This run uses the IHP SG13G2 PDK with a modified .lib file. The gates' delay, capacitance and power values were changed, so the results differ from those of the original IHP SG13G2. The other PDK files (.lef, .gds, wire RC) are unchanged.

`config.mk`:
```
export PLATFORM = ihp-sg13g2
export DESIGN_NAME = seq_tx
export DESIGN_NICKNAME = d
export VERILOG_FILES = /design/src/rtl/seq_tx.sv
export SDC_FILE = /design/constraint.sdc
export NUM_CORES = 1
export LEC_CHECK = 0
export BUFFER_PORTS_ARGS = -buffer_cell sg13g2_buf_2
export CAP_MARGIN = 10
export CORE_MARGIN = 25
export CORE_UTILIZATION = 52
export CTS_CLUSTER_DIAMETER = 150
export DETAILED_ROUTE_END_ITERATION = 10
export GPL_TIMING_DRIVEN = 0
export LIB_FILES = /design/modified/sg13g2_stdcell_typ_1p20V_25C.lib
export PLACE_DENSITY_LB_ADDON = 0.1
export SLEW_MARGIN = 20
export SYNTH_ARGS = -nofsm -noshare
export SYNTH_HDL_FRONTEND = slang
export SYNTH_SLANG_ARGS = --single-unit
```
`constraint.sdc`:
```
create_clock -name clk -period 1.3 [get_ports clk]
set_clock_uncertainty 0.15 [all_clocks]
set_input_delay 0.195 -clock clk [delete_from_list [all_inputs] [get_ports clk]]
set_output_delay 0.195 -clock clk [all_outputs]
set_load 0.02 [all_outputs]
```
`src/rtl/seq_tx.sv`:
```
// Serial pattern transmitter: accepts a word plus bit count over valid/ready and
// shifts the selected bits out MSB-first on D, idling high between words.
module seq_tx #(
   parameter int WIDTH = 8,
   parameter int LW    = $clog2(WIDTH+1)
) (
   input  logic             clk,
   input  logic             reset,
   input  logic [WIDTH-1:0] data,
   input  logic [LW-1:0]    len,
   input  logic             valid,
   output logic             ready,
   output logic             D,
   output logic             busy,
   output logic             done
);

   typedef enum logic [1:0] {
      S_IDLE  = 2'b00,
      S_SHIFT = 2'b01,
      S_GAP   = 2'b10
   } state_t;

   state_t           r_state;
   logic [WIDTH-1:0] r_shreg;
   logic [LW-1:0]    r_cnt;
   logic             r_D;
   logic             r_busy;
   logic             r_done;

   logic [LW-1:0]    w_n;
   logic [LW-1:0]    w_shamt;
   logic [WIDTH-1:0] w_aligned;
   logic             w_accept;

   // The selected bits are left-aligned so the shifter always emits from the MSB.
   assign w_n       = (len > LW'(WIDTH)) ? LW'(WIDTH) : len;
   assign w_shamt   = LW'(WIDTH) - w_n;
   assign w_aligned = data << w_shamt;
   assign ready     = (r_state == S_IDLE);
   assign w_accept  = valid & ready;

   assign D    = r_D;
   assign busy = r_busy;
   assign done = r_done;

   always_ff @(posedge clk or negedge reset) begin
      if (!reset) begin
         r_state <= S_IDLE;
         r_shreg <= '0;
         r_cnt   <= '0;
         r_D     <= 1'b1;
         r_busy  <= 1'b0;
         r_done  <= 1'b0;
      end else begin
         case (r_state)
            S_IDLE: begin
               r_D    <= 1'b1;
               r_done <= 1'b0;
               r_busy <= 1'b0;
               if (w_accept) begin
                  r_cnt  <= w_n;
                  r_busy <= 1'b1;
                  if (w_n != '0) begin
                     // First bit goes straight onto the line at the accept edge.
                     r_state <= S_SHIFT;
                     r_D     <= w_aligned[WIDTH-1];
                     r_shreg <= w_aligned << 1;
                  end else begin
                     r_state <= S_GAP;
                     r_done  <= 1'b1;
                     r_shreg <= '0;
                  end
               end
            end
            S_SHIFT: begin
               r_cnt <= r_cnt - LW'(1);
               if (r_cnt == LW'(1)) begin
                  r_state <= S_GAP;
                  r_D     <= 1'b1;
                  r_done  <= 1'b1;
               end else begin
                  r_D     <= r_shreg[WIDTH-1];
                  r_shreg <= r_shreg << 1;
               end
            end
            S_GAP: begin
               r_state <= S_IDLE;
               r_cnt   <= '0;
               r_D     <= 1'b1;
               r_done  <= 1'b0;
               r_busy  <= 1'b0;
            end
            default: begin
               r_state <= S_IDLE;
               r_cnt   <= '0;
               r_D     <= 1'b1;
               r_done  <= 1'b0;
               r_busy  <= 1'b0;
            end
         endcase
      end
   end

endmodule

```
`ihp-sg13g2_excerpts/config.mk`:
```
# Some lines of ihp-sg13g2/config.mk
# A value set with ?= is a default, which the design's own settings replace.
export DONT_USE_CELLS += \
sg13g2_lgcp_1 \
sg13g2_sighold \
sg13g2_slgcp_1 \
sg13g2_dfrbp_2
export IO_PLACER_V ?= Metal2
export IO_PLACER_H ?= Metal3
export MIN_ROUTING_LAYER    ?= Metal2
export MAX_ROUTING_LAYER    ?= Metal5
```
`ihp-sg13g2_excerpts/tech.lef`:
```
# Some lines of ihp-sg13g2/lef/sg13g2_tech.lef
LAYER Metal1
  TYPE ROUTING ;
  DIRECTION HORIZONTAL ;
  PITCH 0.42 ;
  WIDTH 0.16 ;
END Metal1
LAYER Metal2
  TYPE ROUTING ;
  DIRECTION VERTICAL ;
  PITCH 0.48 ;
  WIDTH 0.20 ;
END Metal2
LAYER Metal3
  TYPE ROUTING ;
  DIRECTION HORIZONTAL ;
  PITCH 0.42 ;
  WIDTH 0.20 ;
END Metal3
LAYER Metal4
  TYPE ROUTING ;
  DIRECTION VERTICAL ;
  PITCH 0.48 ;
  WIDTH 0.20 ;
END Metal4
LAYER Metal5
  TYPE ROUTING ;
  DIRECTION HORIZONTAL ;
  PITCH 0.42 ;
  WIDTH 0.20 ;
END Metal5
# Some lines of ihp-sg13g2/lef/sg13g2_stdcell.lef
SITE CoreSite
  CLASS CORE ;
  SIZE 0.48 BY 3.78 ;
END CoreSite
```
`ihp-sg13g2_excerpts/setRC.tcl`:
```
# Some lines of ihp-sg13g2/setRC.tcl
# kohm/um and pF/um, for estimates until the routed wires are extracted.
set_layer_rc -layer Metal2 -resistance 2.53519E-03 -capacitance 1.69121E-04
set_layer_rc -layer Metal3 -resistance 1.54329E-03 -capacitance 1.82832E-04
set_layer_rc -layer Metal4 -resistance 6.31424E-04 -capacitance 1.66454E-04
set_layer_rc -layer Metal5 -resistance 6.84051E-04 -capacitance 8.57431E-05
set_wire_rc -signal -resistance 2.07259E-03 -capacitance 1.73072E-04
set_wire_rc -clock -resistance 2.48603E-03 -capacitance 1.44812E-04
```
`ihp-sg13g2_excerpts/modified/cells.lib`:
```
/* modified .lib (not the original values) */
/* An excerpt, not the whole library; the values are the modified ones that the flow read. Cells:
   for some kinds of gate, the type with the most total area after synthesis of the first run. Some
   cells of the worst setup path after layout of the first run are included. Delay tables are given
   for some arcs of that path, cut to the rows and columns near its slews and loads. Of an arc's
   conditions, only those that set its delay on the path are kept. The other tables are samples, cut
   to their first index points. Everything else is left out. */
/* /design/modified/sg13g2_stdcell_typ_1p20V_25C.lib (modified) */
library (sg13g2_stdcell_typ_1p20V_25C) {
  delay_model : table_lookup;
  capacitive_load_unit (1,pf);
  leakage_power_unit : "1pW";
  time_unit : "1ns";
  voltage_unit : "1V";
  nom_voltage : 1.2;
  power_lut_template (POWER_7x7ds1) {
    variable_1 : input_transition_time;
    variable_2 : total_output_net_capacitance;
  }
  lu_table_template (TIMING_DELAY_7x7ds1) {
    variable_1 : input_net_transition;
    variable_2 : total_output_net_capacitance;
  }
  power_lut_template (passive_POWER_7x1ds1) {
    variable_1 : input_transition_time;
  }
  cell (sg13g2_a22oi_1) {
    area : 10.8486;
    cell_leakage_power : 113.869;
    pin (Y) {
      direction : "output";
      function : "!((A1*A2)+(B1*B2))";
      timing () {
        related_pin : "B2";
        timing_sense : negative_unate;
        timing_type : combinational;
        when : "(A1 * !A2)";
        cell_fall (TIMING_DELAY_7x7ds1) {
          index_1 ("0.0966, 0.174, 0.3294");
          index_2 ("0.001, 0.0234");
          values ( \
            "0.0550623, 0.156785", \
            "0.0682445, 0.190005", \
            "0.0860953, 0.242009" \
          );
        }
      }
      internal_power () {
        related_pin : "B2";
        rise_power (POWER_7x7ds1) {
          index_1 ("0.0186, 0.0966");
          index_2 ("0.001, 0.0234");
          values ( \
            "0.00228175, 0.00249721", \
            "0.00204825, 0.00229782" \
          );
        }
      }
    }
    pin (A1) {
      direction : "input";
      capacitance : 0.00394158;
    }
    pin (A2) {
      direction : "input";
      capacitance : 0.00393153;
    }
    pin (B1) {
      direction : "input";
      capacitance : 0.00385809;
    }
    pin (B2) {
      direction : "input";
      capacitance : 0.00382955;
    }
  }
  cell (sg13g2_and2_1) {
    area : 9.072;
    cell_leakage_power : 137.61;
    pin (X) {
      direction : "output";
      function : "(A*B)";
      timing () {
        related_pin : "A";
        timing_sense : positive_unate;
        timing_type : combinational;
        cell_rise (TIMING_DELAY_7x7ds1) {
          index_1 ("0.0186, 0.0966, 0.174");
          index_2 ("0.001, 0.0234");
          values ( \
            "0.0623196, 0.126977", \
            "0.092578, 0.15815", \
            "0.112434, 0.178783" \
          );
        }
      }
    }
    pin (A) {
      direction : "input";
      capacitance : 0.00284767;
    }
    pin (B) {
      direction : "input";
      capacitance : 0.00284045;
    }
  }
  cell (sg13g2_buf_4) {
    area : 14.5152;
    pin (X) {
      direction : "output";
      function : "A";
      timing () {
        related_pin : "A";
        timing_sense : positive_unate;
        timing_type : combinational;
        cell_fall (TIMING_DELAY_7x7ds1) {
          index_1 ("0.0186, 0.0966");
          index_2 ("0.001, 0.0936, 0.156");
          values ( \
            "0.0636935, 0.129179, 0.1653", \
            "0.101842, 0.168356, 0.204637" \
          );
        }
      }
    }
    pin (A) {
      direction : "input";
      capacitance : 0.00322087;
    }
  }
  cell (sg13g2_buf_8) {
    area : 23.5872;
    cell_leakage_power : 852.009;
    pin (X) {
      direction : "output";
      function : "A";
    }
    pin (A) {
      direction : "input";
      capacitance : 0.00745223;
    }
  }
  cell (sg13g2_dfrbpq_1) {
    area : 48.9888;
    cell_leakage_power : 352.256;
    pin (Q) {
      direction : "output";
      function : "IQ";
      timing () {
        related_pin : "CLK";
        timing_sense : non_unate;
        timing_type : rising_edge;
        cell_rise (TIMING_DELAY_7x7ds1) {
          index_1 ("0.0186, 0.0966");
          index_2 ("0.001, 0.0234, 0.039");
          values ( \
            "0.190701, 0.270298, 0.323144", \
            "0.236537, 0.316836, 0.369823" \
          );
        }
      }
    }
    pin (CLK) {
      direction : "input";
      capacitance : 0.00360058;
      internal_power () {
        rise_power (passive_POWER_7x1ds1) {
          index_1 ("0.0186, 0.0966, 0.174");
          values ( \
            "0.0135876, 0.0131124, 0.0131449" \
          );
        }
      }
    }
    pin (D) {
      direction : "input";
      capacitance : 0.00184551;
    }
    pin (RESET_B) {
      direction : "input";
      capacitance : 0.00661266;
    }
    ff (IQ,IQN) {
      clear : "RESET_B'";
      clocked_on : "CLK";
      next_state : "D";
    }
  }
  cell (sg13g2_inv_1) {
    area : 5.4432;
    cell_leakage_power : 38.432;
    pin (Y) {
      direction : "output";
      function : "!(A)";
      timing () {
        related_pin : "A";
        timing_sense : negative_unate;
        timing_type : combinational;
        cell_rise (TIMING_DELAY_7x7ds1) {
          index_1 ("0.0186, 0.0966, 0.174");
          index_2 ("0.001, 0.0234");
          values ( \
            "0.0185082, 0.0764072", \
            "0.0358501, 0.114641", \
            "0.0445134, 0.144927" \
          );
        }
      }
    }
    pin (A) {
      direction : "input";
      capacitance : 0.00381371;
    }
  }
  cell (sg13g2_mux2_1) {
    area : 18.144;
    cell_leakage_power : 241.412;
    pin (X) {
      direction : "output";
      function : "(!S*A0)+(S*A1)";
      timing () {
        related_pin : "A0";
        timing_sense : positive_unate;
        timing_type : combinational;
        cell_rise (TIMING_DELAY_7x7ds1) {
          index_1 ("0.0186, 0.0966, 0.174");
          index_2 ("0.001, 0.0234, 0.039");
          values ( \
            "0.1112, 0.2106, 0.27308", \
            "0.161187, 0.261055, 0.32367", \
            "0.195202, 0.296327, 0.359144" \
          );
        }
      }
    }
    pin (A0) {
      direction : "input";
      capacitance : 0.00244688;
    }
    pin (A1) {
      direction : "input";
      capacitance : 0.00253846;
    }
    pin (S) {
      direction : "input";
      capacitance : 0.00444427;
    }
  }
  cell (sg13g2_nand2_1) {
    area : 7.2576;
    cell_leakage_power : 90.1826;
    pin (Y) {
      direction : "output";
      function : "!(A*B)";
      timing () {
        related_pin : "A";
        timing_sense : negative_unate;
        timing_type : combinational;
        cell_rise (TIMING_DELAY_7x7ds1) {
          index_1 ("0.0186, 0.0966");
          index_2 ("0.001, 0.0234");
          values ( \
            "0.0288519, 0.110313", \
            "0.0555061, 0.164482" \
          );
        }
      }
    }
    pin (A) {
      direction : "input";
      capacitance : 0.00268391;
    }
    pin (B) {
      direction : "input";
      capacitance : 0.00276965;
    }
  }
  cell (sg13g2_nor2_1) {
    area : 7.2576;
    cell_leakage_power : 65.5096;
    pin (Y) {
      direction : "output";
      function : "!(A+B)";
    }
    pin (A) {
      direction : "input";
      capacitance : 0.00316231;
    }
    pin (B) {
      direction : "input";
      capacitance : 0.00303582;
    }
  }
  cell (sg13g2_nor2_2) {
    area : 10.8864;
    pin (Y) {
      direction : "output";
      function : "!(A+B)";
      timing () {
        related_pin : "B";
        timing_sense : negative_unate;
        timing_type : combinational;
        cell_rise (TIMING_DELAY_7x7ds1) {
          index_1 ("0.0186, 0.0966");
          index_2 ("0.001, 0.0234, 0.039");
          values ( \
            "0.0282654, 0.0903787, 0.131927", \
            "0.0469423, 0.12125, 0.163732" \
          );
        }
      }
    }
    pin (A) {
      direction : "input";
      capacitance : 0.00603545;
    }
    pin (B) {
      direction : "input";
      capacitance : 0.00582849;
    }
  }
  cell (sg13g2_o21ai_1) {
    area : 9.072;
    cell_leakage_power : 72.1848;
    pin (Y) {
      direction : "output";
      function : "!((A1+A2)*B1)";
      timing () {
        related_pin : "A2";
        timing_sense : negative_unate;
        timing_type : combinational;
        cell_rise (TIMING_DELAY_7x7ds1) {
          index_1 ("0.0186, 0.0966");
          index_2 ("0.001, 0.0234");
          values ( \
            "0.0789531, 0.292091", \
            "0.118661, 0.340189" \
          );
        }
      }
      internal_power () {
        related_pin : "B1";
        rise_power (POWER_7x7ds1) {
          index_1 ("0.0186, 0.0966, 0.174");
          index_2 ("0.001, 0.0234, 0.039");
          values ( \
            "0.00177792, 0.00231708, 0.00230907", \
            "0.00161691, 0.00206929, 0.0021102", \
            "0.00177258, 0.00191743, 0.00206058" \
          );
        }
      }
    }
    pin (A1) {
      direction : "input";
      capacitance : 0.00377614;
    }
    pin (A2) {
      direction : "input";
      capacitance : 0.00374147;
    }
    pin (B1) {
      direction : "input";
      capacitance : 0.00359479;
    }
  }
  cell (sg13g2_or3_1) {
    area : 12.7008;
    cell_leakage_power : 95.0999;
    pin (X) {
      direction : "output";
      function : "(A+B+C)";
      timing () {
        related_pin : "A";
        timing_sense : positive_unate;
        timing_type : combinational;
        cell_rise (TIMING_DELAY_7x7ds1) {
          index_1 ("0.0186, 0.0966, 0.174");
          index_2 ("0.001, 0.0234, 0.039");
          values ( \
            "0.0716576, 0.146739, 0.195257", \
            "0.117041, 0.192559, 0.241033", \
            "0.147895, 0.224626, 0.273058" \
          );
        }
      }
    }
    pin (A) {
      direction : "input";
      capacitance : 0.00332061;
    }
    pin (B) {
      direction : "input";
      capacitance : 0.00323537;
    }
    pin (C) {
      direction : "input";
      capacitance : 0.00307594;
    }
  }
  cell (sg13g2_xor2_1) {
    area : 14.5152;
    cell_leakage_power : 114.587;
    pin (X) {
      direction : "output";
      function : "(A^B)";
      timing () {
        related_pin : "A";
        timing_sense : non_unate;
        timing_type : combinational;
        cell_rise (TIMING_DELAY_7x7ds1) {
          index_1 ("0.0186, 0.0966, 0.174");
          index_2 ("0.001, 0.0234");
          values ( \
            "0.0681224, 0.221174", \
            "0.101314, 0.25957", \
            "0.121626, 0.291891" \
          );
        }
      }
    }
    pin (A) {
      direction : "input";
      capacitance : 0.00580272;
    }
    pin (B) {
      direction : "input";
      capacitance : 0.00518697;
    }
  }
}
```
(results with the modified .lib)
Word-level counts from Yosys, hierarchy flattened
Cells that the tools add are included.
{"block": "word_totals", "output_inout_bits": 4, "elab_cells": 42, "regBits": 17}
{"block": "op_classes", "n_eq_ne": 5, "reduce_logical": 5, "magnitude_cmp": 1, "n_addsub": 2, "n_bitwise": 1, "shifts": 1, "muxes": 21}
{"operator": "$mux W8", "count": 3}
{"operator": "$pmux W8 S2", "count": 1}
{"operator": "$mux W4", "count": 2}
{"operator": "$pmux W4 S2", "count": 1}
{"operator": "$shl A8 B4 Y8", "count": 1}
{"operator": "$mux W1", "count": 7}
{"operator": "$mux W2", "count": 3}
{"operator": "$pmux W1 S2", "count": 3}
{"operator": "$eq A4 B1 Y1 const B", "count": 1}
{"operator": "$gt A4 B4 Y1 const B", "count": 1}
{"operator": "$ne A2 B2 Y1 const B", "count": 2}
{"operator": "$pmux W2 S2", "count": 1}
{"operator": "$reduce_bool A4 Y1", "count": 1}
{"operator": "$sub A4 B1 Y4 const B", "count": 1}
{"operator": "$sub A4 B4 Y4 const A", "count": 1}
{"operator": "$reduce_and A3 Y1", "count": 1}
{"operator": "$eq A2 B1 Y1 const B", "count": 1}
{"operator": "$logic_not A2 Y1", "count": 1}
{"operator": "$ne A2 B1 Y1 const B", "count": 1}
{"operator": "$reduce_and A2 Y1", "count": 1}
{"operator": "$reduce_bool A2 Y1", "count": 1}
{"operator": "$and A1 B1 Y1", "count": 1}

Logic depth before layout (Yosys ltp)
Gate-level depths: netlist of the first run.
{"block": "depth", "word_depth": 7, "ltp_mapped": 7}

Worst setup path before layout of the first run
No wires, ideal clock.
{"block": "synth_path", "path_type": "reg2reg", "start": "register r_cnt[1]", "end": "register r_shreg[3]", "t_required_ns": 0.984, "t_arrival_ns": 1.014, "path_stages_with_launch": 7, "path_slack_ns": -0.030, "n_path_buf": 1, "period_less_slack_ns": 1.330, "cell_sequence": "dfrbpq_1 > or2_1 > o21ai_1 > and2_2 > buf_8 > nand2_2 > o21ai_1"}
{"block": "synth_via", "elab_chain_len": 3}
{"element": "from (decl)", "line": "26", "rtl": "logic [LW-1:0] r_cnt;"}
{"element": "from (signal assigned)", "line": "62", "rtl": "r_cnt <= w_n;"}
{"element": "from (signal assigned)", "line": "77", "rtl": "r_cnt <= r_cnt - LW'(1);"}
{"element": "$eq A4 B1 Y1", "line": "78", "rtl": "if (r_cnt == LW'(1)) begin"}
{"element": "$ne A2 B2 Y1 (no source line)"}
{"element": "$reduce_and A3 Y1 (no source line)"}
{"element": "to (signal assigned)", "line": "68", "rtl": "r_shreg <= w_aligned << 1;"}
{"element": "to (signal assigned)", "line": "84", "rtl": "r_shreg <= r_shreg << 1;"}
{"element": "to (decl)", "line": "25", "rtl": "logic [WIDTH-1:0] r_shreg;"}
Every way passes these cells.
A chain may end at the register's enable or synchronous reset.

Worst setup path in the final report of the first run
{"block": "layout_path", "start": "input port len[1]", "end": "register r_shreg[2]"}
{"block": "layout_via", "elab_chain_len": 7}
{"element": "from (decl)", "line": "10", "rtl": "input logic [LW-1:0] len,"}
{"element": "$gt A4 B4 Y1", "line": "37", "rtl": "assign w_n = (len > LW'(WIDTH)) ? LW'(WIDTH) : len;"}
{"element": "$mux W4 *", "line": "37"}
{"element": "$sub A4 B4 Y4", "line": "38", "rtl": "assign w_shamt = LW'(WIDTH) - w_n;"}
{"element": "$shl A8 B4 Y8", "line": "39", "rtl": "assign w_aligned = data << w_shamt;"}
{"element": "$mux W8 *", "line": "64", "rtl": "if (w_n != '0) begin"}
{"element": "$mux W8 *", "line": "61", "rtl": "if (w_accept) begin"}
{"element": "$pmux W8 S2 *", "line": "56", "rtl": "case (r_state)"}
Every way passes the cells marked *; elsewhere a longest branch is shown, timed or not. The select of a mux whose other input is x is not followed.

Use of the excerpt's cells after synthesis of the first run
{"cell": "dfrbpq_1", "count": 16, "total_area_um2": 783.8}
{"cell": "o21ai_1", "count": 20, "total_area_um2": 181.4}
{"cell": "a22oi_1", "count": 12, "total_area_um2": 130.2}
{"cell": "nor2_1", "count": 16, "total_area_um2": 116.1}
{"cell": "mux2_1", "count": 5, "total_area_um2": 90.7}
{"cell": "nand2_1", "count": 11, "total_area_um2": 79.8}
{"cell": "inv_1", "count": 9, "total_area_um2": 49.0}
{"cell": "buf_8", "count": 2, "total_area_um2": 47.2}
{"cell": "buf_4", "count": 3, "total_area_um2": 43.5}
{"cell": "xor2_1", "count": 2, "total_area_um2": 29.0}
{"cell": "or3_1", "count": 2, "total_area_um2": 25.4}
{"cell": "and2_1", "count": 2, "total_area_um2": 18.1}
{"cell": "other types (19)", "count": 55, "total_area_um2": 549.8}
{"cell": "all cells", "count": 155, "total_area_um2": 2144.2}

Worst setup path after layout of the first run, arc by arc
Loads are pin plus wire capacitance. Wire resistance can move a delay away from a plain table lookup.
{"block": "layout_path_start", "path_type": "in2reg", "port_arrival_ns": 0.1950}
{"cell": "buf_2", "arc": "A to X", "edges": "fall to fall", "input_wire_delay_ns": 0.0001, "input_transition_ns": 0.0001, "load_pF": 0.0358, "cell_delay_ns": 0.1006, "t_out_ns": 0.2957}
{"cell": "buf_4", "arc": "A to X", "edges": "fall to fall", "input_wire_delay_ns": 0.0004, "input_transition_ns": 0.0678, "load_pF": 0.0121, "cell_delay_ns": 0.0956, "t_out_ns": 0.3918}
{"cell": "buf_2", "arc": "A to X", "edges": "fall to fall", "input_wire_delay_ns": 0.0001, "input_transition_ns": 0.0262, "load_pF": 0.0457, "cell_delay_ns": 0.1264, "t_out_ns": 0.5182}
{"cell": "nor2_2", "arc": "B to Y", "edges": "fall to rise", "input_wire_delay_ns": 0.0011, "input_transition_ns": 0.0840, "load_pF": 0.0235, "cell_delay_ns": 0.1164, "t_out_ns": 0.6356}
{"cell": "nor2_1", "arc": "B to Y", "edges": "rise to fall", "input_wire_delay_ns": 0.0002, "input_transition_ns": 0.1055, "load_pF": 0.0140, "cell_delay_ns": 0.0823, "t_out_ns": 0.7181}
{"cell": "o21ai_1", "arc": "A2 to Y", "edges": "fall to rise", "input_wire_delay_ns": 0.0002, "input_transition_ns": 0.0606, "load_pF": 0.0142, "cell_delay_ns": 0.2286, "t_out_ns": 0.9469}
{"cell": "a22oi_1", "arc": "B2 to Y", "edges": "rise to fall", "input_wire_delay_ns": 0.0002, "input_transition_ns": 0.2313, "load_pF": 0.0053, "cell_delay_ns": 0.1007, "t_out_ns": 1.0478}
{"cell": "o21ai_1", "arc": "A2 to Y", "edges": "fall to rise", "input_wire_delay_ns": 0.0001, "input_transition_ns": 0.0874, "load_pF": 0.0040, "cell_delay_ns": 0.1432, "t_out_ns": 1.1910}
{"block": "layout_path_end", "t_arrival_ns": 1.1910, "t_required_ns": 1.1662, "path_slack_ns": -0.0248}

(results with the modified .lib)
==> metrics, run 1 <==
ratio of final minimum period to clock period 102%; Reg2Reg Depth 7; Mean Syn Cell Area around 14 µm²; Top-Level Pins 19; Initial DRC Count between 50 and 60; distinct cell type count after synthesis 31; slowest cell on the critical path o21ai_1; die height approximately 110 µm; top cell type's share of synthesized area 36.6%; core area 3830 µm²; Clk Latency, worst-skew pair 0.19 ns; hold buffer count at cts 0; CTS Buf Count 5; worst reg2reg path endpoint r_shreg[5]; Rel. slew slack approximately 90%; Final Core Density a little over two thirds; num rows 16; first-pass GRT wire length between 7000 and 8000 µm; top cells by area, synth dfrbpq_1 (37%), o21ai_1 (8.5%), a22oi_1 (6.1%); placed wire-length estimate ~3500 µm; Slew @ Worst Pin roughly 0.29 ns; Initial Utilization a little under three fifths; type of origin of the critical path input pin; CTS tree done; violated checks negative setup slack; clock root cell buf_2; Seq/Total Area, Yosys between 30% and 40%; most common cell after layout, fill and taps aside buf_2; setup TNS -0.0483 ns; r2r setup slk -0.02 ns; Area Growth Syn to Fin 24.9%; vias in the first global route around 1.2k; fin worst setup slack -0.0248 ns; grt ovf 0; CP max stage delay approximately 0.23 ns; gr usage total between 5 and 6%; Syn Nets 170; Port Buffers 13; Yosys top cell by area dfrbpq_1; R2R Path Start r_cnt[3]; antenna violations before repair 0; critical path arrival roughly 1.2 ns; total number of vias 1287; Syn Inst Count 155; final std cells w/o fill between 200 and 250; clock buffer depth 2; layout net count about 220; status finished, violations left; CP Capture Type register; most frequent cells in the layout buf_2 (33), buf_1 (24), o21ai_1 (20), nor2_1 (15), a22oi_1 (12); share of cells above drive strength 1 a little over a quarter; filler instances roughly 190; CTS clk-pin slew, worst paths 0.05 ns; CTS sink count 16; Final setup viols 4; Fmax 755 MHz; RSZ-0062 raised after global routing yes; Pins Over Slew Limit 0; critical path peak fanout 8; Leak roughly 67 nW; post-layout min period approximately 1.3 ns; DIE WIDTH between 100 and 150 µm; largest net degree at the start of global routing 9; full die area approximately 13000 µm²; diodes inserted 0; Final Hold Viols 0; DRT Pass-1 Iters 4; final WL about 4800 µm; post-route ant nets 0; pins over their fanout limit 0; wire length per cell ~24 µm; pre-CTS setup slack -0.392 ns; post-synthesis register bit count 16; Mapped Area approximately 2100 µm²; Yosys warnings 1; n_taps 0; Vias/cell between 6 and 7; DRC viols 0; P per Cell Area 931 nW/µm²; H-tree Lvls 2; VDD IR max 4.45 mV; Critical Path RT approximately 1.2 ns; GPL Wtd Cong 0.506; hold crit path type input pin to asynchronous set/reset pin; Setup Crit Path Kind input pin to register; Max Cap Viol 0; critical-path cell list buf_2 -> buf_4 -> buf_2 -> nor2_2 -> nor2_1 -> o21ai_1 -> a22oi_1 -> o21ai_1; Cells after DPL around 180
[how the worst max path moves through the flow]
stage | startpoint | end | slack, ns | depth (start not counted)
finish | len[1] | r_shreg[2] | -0.02 | 8
global route | r_cnt[0] | r_shreg[5] | -0.09 | 8
global placement | r_cnt[1] | r_shreg[6] | -0.15 | 6
floorplan | r_cnt[1] | r_shreg[3] | -0.0008 | 6
CTS | r_state[1] | r_shreg[6] | -0.01 | 9
detailed placement | valid | r_shreg[6] | -0.39 | 9
[state kept, by name (all words and copies together) (netlist names)]
| name | cells |
|---|---|
| r_state | 2 |
| r_shreg | 7 |
| busy | 1 |
| D | 1 |
| r_cnt | 4 |
| done | 1 |
[cell usage after synthesis, drive strengths merged]
master	n
nor2b	8
and2	3
nand2	12
xor2	2
dfrbpq	16
nor2	16
nand4	1
or2	3
a221oi	2
a22oi	12
a21oi	9
nand2b	9
buf	13
mux2	6
o21ai	20
nand3	4
or4	1
or3	2
nor3	2
nor4	2
nand3b	3
inv	9
[final cells by class]
class                      instances  area [µm²]  share of cell area (%)
inverter                           9        49.0                    1.83
sequential                        16         793                    29.6
timing repair buffer              43         432                    16.1
clock buffer                       8        67.1                    2.51
buffer                            12         151                    5.62
multi-input combinational        117        1190                    44.3
[critical path, delay by kind of cell]
| kind | cells | cell delay (ns) |
|---|---|---|
| buffers and inverters | 3 | 0.33 |
| AND/OR/NAND/NOR | 2 | 0.20 |
| AO/OA/AOI/OAI | 3 | 0.47 |
[cells by family (layout without fill, tap and decap cells)]
family,count (synthesis),after routing,share of synthesized area (%)
buffers and inverters,22,72,9.56
DFF,16,16,36.6
xor gates and xnor gates,2,2,1.35
AOI/OAI and AO/OA,43,43,19.7
and+or+nand+nor,66,66,27.7
muxes,6,6,5.16
[power breakdown]
group / switching, mW / internal (mW)
logic: 0.550 / 0.463
registers: 0.0827 / 1.20
clock network: 0.125 / 0.0705
total: 0.758 / 1.74
[timing repair]
action	in CTS	in global routing
setup endpoints to repair	9	9
pin swaps	6	7
hold endpoints to repair	0	0
setup buffers	14	5
gates resized for setup	19	11
[stage by stage]
stage / hold slack, ns / total power, mW / instance area [µm²]
2_1_floorplan: 0.163 / 1.87 / 2150
3_3_place_gp: 0.193 / 2.03 / 2260
3_5_place_dp: 0.202 / 2.09 / 2340
4_1_cts: 0.0699 / 2.46 / 2640
5_1_grt: 0.0560 / 2.64 / 2680
6_report: 0.0742 / 2.49 / 2680
[metal layers]
metal | global-route usage, % | wire (µm)
Metal2 | 14.2 | 2230
Metal3 | 8.64 | 2150
Metal4 | 0 | 441
Metal5 | 0 | 0
No activity file was read; power rests on OpenSTA's default activity.
==> run 2, diff against run 1 <==
--- a/config.mk
+++ b/config.mk
@@ -7,7 +7,6 @@
 export LEC_CHECK = 0
 export BUFFER_PORTS_ARGS = -buffer_cell sg13g2_buf_2
 export CAP_MARGIN = 10
-export CORE_MARGIN = 25
 export CORE_UTILIZATION = 52
 export CTS_CLUSTER_DIAMETER = 150
 export DETAILED_ROUTE_END_ITERATION = 10
(results with the modified .lib)
==> run 2 against run 1 <==
Compared with the run above:
- the run still ends with negative setup slack unresolved
- worst hold slack gained 0.060 ns
- cell count grew 0.98%
- count of clock-buffer cells in the layout is the same
- global-route usage grew 1.1 points
- routed wire length shrank 3.5%
- sequential power is essentially flat
- first-iteration DRC count grew 32%
- clock power is essentially flat
- critical path depth is the same
- critical endpoint is now r_shreg[4]
- largest power group unchanged
- highest routed layer is now Metal5
==> metrics, run 2 (synthesized netlist as in run 1, its figures left out) <==
status finished, violations left; violated checks negative setup slack; worst reg2reg path endpoint r_shreg[3]; crit path capture r_shreg[4]; hold crit path type input pin to register; full die area 9840 µm² (-25%); core area 3860 µm² (+0.76%); Critical Path RT 1.17 ns (about the same); n_taps 0 (unchanged); ratio of final minimum period to clock period 100% (-1.6 points); post-route ant nets 0 (unchanged); critical path peak fanout 8 (unchanged); largest net degree at the start of global routing 9 (unchanged); Routed Metal2 length 2160 µm (-3.0%); CTS Buf Count 5 (unchanged); share of cells above drive strength 1 28.0% (+0.70 points); post-layout min period 1.30 ns (-0.0213 ns); VDD IR max 4.70 mV (+5.6%); Final Hold Viols 0 (unchanged); type of origin of the critical path input pin; Final setup viols 1 (-3); Port Buffers 13 (unchanged); Metal4 Wirelength 331 µm (-25%); gr usage total 6.68% (+1.1 points); final std cells w/o fill 207 (+0.98%); Leak 67.0 nW (+0.46%); num rows 16 (unchanged); grt ovf 0 (unchanged); clock buffer depth 2 (unchanged); Max Cap Viol 0 (unchanged); R2R Path Start r_cnt[2]; fin worst setup slack -0.00346 ns (+0.0213 ns); CP Capture Type register; clock root cell buf_2; Initial Utilization 55.5% (-0.42 points); CTS tree done; pins over their fanout limit 0 (unchanged); H-tree Lvls 2 (unchanged); most frequent cells in the layout buf_1 (28), buf_2 (28), o21ai_1 (20), nor2_1 (15), a22oi_1 (12); DR WL Metal3 2130 µm (-0.93%); Initial DRC Count 78 (+32%); antenna violations before repair 0 (unchanged); GPL Wtd Cong 0.507 (+0.20%); RSZ-0062 raised after global routing yes; pre-CTS setup slack -0.390 ns (+0.00270 ns); layout net count 221 (+0.91%); setup TNS -0.00346 ns (+0.0449 ns); Slew @ Worst Pin 0.298 ns (+0.00551 ns); Reg with most FFs r_shreg; Cells after DPL 180 (+0.56%); critical path arrival 1.17 ns (-0.02 ns); CTS sink count 16 (unchanged); Pins Over Slew Limit 0 (unchanged); die height 99.2 µm (-13%); total number of vias 1307 (+1.6%); DRT Pass-1 Iters 4 (unchanged); Reg2Reg Depth 7 (unchanged); placed wire-length estimate 3290 µm (-7.2%); Rel. slew slack 88.1% (-0.22 points); CTS clk-pin slew, worst paths 0.06 ns (about the same); Fmax 767 MHz (+1.6%); DRC viols 0 (unchanged); Clk Latency, worst-skew pair 0.19 ns (about the same); wire length per cell 22.5 µm (-4.5%); max reg flops 7 (unchanged); diodes inserted 0 (unchanged); Vias/cell 6.31 (+0.57%); vias in the first global route 1250 (+0.32%); Top Registers r_shreg x7, r_cnt x4, r_state x2; P per Cell Area 936 nW/µm² (+0.48%); Crit. Startpoint len[3]; Top-Level Pins 19 (unchanged); Area Growth Syn to Fin 26.7%; r2r setup slk 0.01 ns (+0.03 ns); final WL 4650 µm (-3.5%); Setup Crit Path Kind input pin to register; DIE WIDTH 99.2 µm (-13%); first-pass GRT wire length 7160 µm (-9.3%); hold buffer count at cts 0 (unchanged)
==> run 2: changes by cell type in the layout (fill, tap and decap cells not counted), sizes merged <==
cell	before	now
buf	63	65
==> run 2: layout make-up <==
| type | count | area [µm²] |
|---|---|---|
| clock buffer | 8 | 67.1 |
| timing repair buffer | 45 | 455 |
| multi-input combinational | 117 | 1200 |
| buffer | 12 | 151 |
| fill | 187 | 1140 |
| inverter | 9 | 49.0 |
| sequential | 16 | 795 |
==> run 2: power by group <==
part           total [mW]  switching (mW)  internal (mW)
logic                1.05           0.565          0.484
clock network       0.199           0.128         0.0705
registers            1.29          0.0899           1.20
total                2.54           0.784           1.76
==> run 2: through the flow <==
step                hold WS [ns]  cell area, µm²  total power [mW]  util (%)
floorplan                  0.163            2150              1.87         -
global placement           0.193            2260              2.03      58.6
detailed placement         0.197            2350              2.08      60.9
CTS                        0.128            2500              2.35      64.8
global route               0.134            2720              2.69      70.4
finish                     0.134            2720              2.54      70.4
==> run 2: worst min path at each step <==
stage,start,end,slack (ns),depth (start not counted)
final,valid,r_state[1],0.13,4
after global routing,valid,r_state[1],0.13,4
after CTS,valid,r_state[1],0.13,4
after detailed placement,r_shreg[6],r_shreg[6],0.20,2
after global placement,r_shreg[6],r_shreg[6],0.19,2
after floorplan,reset,D,0.16,0
==> run 2: timing repair <==
item / in CTS / in global routing
resized for setup: 9 / 23
endpoints found under the setup margin: 9 / 11
pin swaps: 6 / 8
setup buffers: 7 / 13
gates cloned: 0 / 0
==> run 2: worst max-delay path, cell delays in order <==
cell and delay (ns):
buf_1 0.07, buf_1 0.17, nor2b_2 0.10, a22oi_1 0.07, o21ai_1 0.21, buf_1 0.13
a22oi_1 0.06, o21ai_1 0.17
==> run 2: per-layer routing <==
layer | global-route usage, % | share of wire, %
Metal4 | 0 | 7.1
Metal3 | 11.1 | 46
Metal2 | 16.2 | 46
Metal5 | 0 | 0.58
==> run 3, diff against run 2 <==
--- a/config.mk
+++ b/config.mk
@@ -5,7 +5,7 @@
 export SDC_FILE = /design/constraint.sdc
 export NUM_CORES = 1
 export LEC_CHECK = 0
-export BUFFER_PORTS_ARGS = -buffer_cell sg13g2_buf_2
+export BUFFER_PORTS_ARGS = -buffer_cell sg13g2_buf_1
 export CAP_MARGIN = 10
 export CORE_UTILIZATION = 52
 export CTS_CLUSTER_DIAMETER = 150
(results with the modified .lib)
==> run 3 against run 2 <==
Compared with the run above:
- the flow still finishes with violations (negative setup slack)
- first-iteration DRC count rose by 71%
- global-route usage up 0.13 points
- setup slack lost 0.042 ns
- cell area down 3.0%
- via count down 7.3%
- core utilization decreased by 2.1 points
- routed wire length decreased by 3.8%
- fmax is 3.1% lower
- worst hold slack better by 0.0055 ns
- critical path type is now register to register
- largest power group unchanged
==> metrics, run 3 (synthesized netlist as in run 1, its figures left out) <==
Final setup viols 5 (+4); status finished, violations left; Pins Over Slew Limit 0 (unchanged); pins over their fanout limit 0 (unchanged); post-route ant nets 0 (unchanged); most frequent cells in the layout buf_1 (36), o21ai_1 (20), buf_2 (17), nor2_1 (15), a22oi_1 (12); n_taps 0 (unchanged); Max Cap Viol 0 (unchanged); violated checks negative setup slack; CTS clk-pin slew, worst paths 0.06 ns (about the same); Reg with most FFs r_shreg; CP Capture Type register; GPL Wtd Cong 0.507 (unchanged); worst reg2reg path endpoint r_shreg[3]; Clk Latency, worst-skew pair 0.19 ns (about the same); Final Hold Viols 0 (unchanged); vias in the first global route 1217 (-2.6%); CTS sink count 16 (unchanged); slowest cell on the critical path dfrbpq_2; R2R Path Start r_cnt[1]; num rows 16 (unchanged); Reg2Reg Depth 7 (unchanged); share of cells above drive strength 1 20.2% (-7.8 points); Slew @ Worst Pin 0.305 ns (+0.00714 ns); Area Growth Syn to Fin 22.9%; diodes inserted 0 (unchanged); CTS Buf Count 5 (unchanged); r2r setup slk -0.05 ns (-0.06 ns); Leak 66.4 nW (-0.92%); Hold Path End r_state[1]; Setup Crit Path Kind register to register; max reg flops 7 (unchanged); P per Cell Area 937 nW/µm² (about the same); Top-Level Pins 19 (unchanged); start point of the worst hold path valid; wire length per cell 22.0 µm (-1.9%); CP max stage delay 0.24 ns (+0.03 ns); RSZ-0062 raised after global routing yes; placed wire-length estimate 3330 µm (+1.1%); setup TNS -0.100 ns (-0.0968 ns); most common cell after layout, fill and taps aside buf_1; Initial Utilization 55.5% (unchanged); Port Buffers 13 (unchanged); Worst Hold Path Cells 4 (unchanged); VDD IR max 7.52 mV (+60%); clock buffer depth 2 (unchanged); Top Registers r_shreg x7, r_cnt x4, r_state x2; Fmax 743 MHz (-3.1%); post-route cell area 2640 µm² (-3.0%); antenna violations before repair 0 (unchanged); post-layout min period 1.35 ns (+0.0418 ns); critical path peak fanout 8 (unchanged); gr usage total 6.81% (+0.13 points); critical path arrival 1.22 ns (+0.05 ns); layout net count 217 (-1.8%); first-pass GRT wire length 7150 µm (about the same); pre-CTS setup slack -0.385 ns (+0.00483 ns); hold crit path type input pin to register; hold buffer count at cts 0 (unchanged); DRT Pass-1 Iters 4 (unchanged); cell mode on critical path o21ai_1; Critical Path RT 1.17 ns (about the same); total number of vias 1212 (-7.3%); DRC viols 0 (unchanged); Vias/cell 5.97 (-5.4%); Power, Total 2.47 mW (-2.9%); Hold WS 0.139 ns (+0.00547 ns); type of origin of the critical path register; largest net degree at the start of global routing 9 (unchanged); core area 3860 µm² (unchanged); critical-path cell list or2_1 -> o21ai_1 -> and2_2 -> buf_8 -> buf_16 -> nand2_2 -> o21ai_1; CTS tree done; final WL 4480 µm (-3.8%); Rel. slew slack 87.8% (-0.28 points); Initial DRC Count 133 (+71%); full die area 9840 µm² (unchanged); DIE WIDTH 99.2 µm (unchanged); die height 99.2 µm (unchanged); fin worst setup slack -0.0453 ns (-0.0418 ns); ratio of final minimum period to clock period 103% (+3.2 points); clock root cell buf_2; placed inst area 2330 µm² (-1.0%); grt ovf 0 (unchanged); H-tree Lvls 2 (unchanged)
run 3: cell types whose count changed in the layout (fill, tap and decap cells not counted), sizes merged:
cell,change
buf,-4
run 3: worst max path at each step:
| stage | startpoint | end |
|---|---|---|
| 2_1_floorplan | r_cnt[1] | r_shreg[3] |
| 3_3_place_gp | r_cnt[1] | r_shreg[6] |
| 3_5_place_dp | valid | r_shreg[2] |
| 4_1_cts | r_state[1] | r_shreg[2] |
| 5_1_grt | r_cnt[1] | r_shreg[3] |
| 6_report | r_cnt[1] | r_shreg[3] |
run 3: worst max-delay path, delay by kind of cell, from the launching register on:
kind                   cells  cell delay [ns]
and+or+nand+nor            3             0.36
DFF                        1             0.24
buffers and inverters      2             0.15
AOI/OAI and AO/OA          2             0.26
run 3: cell type report:
type / count / area [µm²]
Sequential cell: 16 / 793
Multi-Input combinational cell: 117 / 1190
Clock buffer: 8 / 67.1
Buffer: 12 / 151
Timing Repair Buffer: 41 / 390
Fill cell: 202 / 1220
Inverter: 9 / 49.0
run 3: layer usage:
layer	GRT usage (%)	wire, µm	share of wire (%)	vias to the layer above
Metal1	-	-	-	640
Metal2	17.6	2230	50	529
Metal3	10.5	2020	45	43
Metal4	0	231	5.2	0
Metal5	0	0	0	-
run 3: where the power goes:
part / switching [mW] / internal, mW
combinational: 0.547 / 0.446
clock: 0.123 / 0.0703
sequential: 0.0806 / 1.20
total: 0.750 / 1.72
run 3: per-stage QoR:
stage	util [%]	cells
finish	68.3	203
global route	68.3	203
CTS	65.0	195
detailed placement	60.3	180
global placement	58.0	168
floorplan	-	155
run 3: timing repair:
action	4_1_cts	5_1_grt
pin swaps	7	5
gates resized for setup	16	11
setup endpoints to repair	9	9
setup buffers	8	8
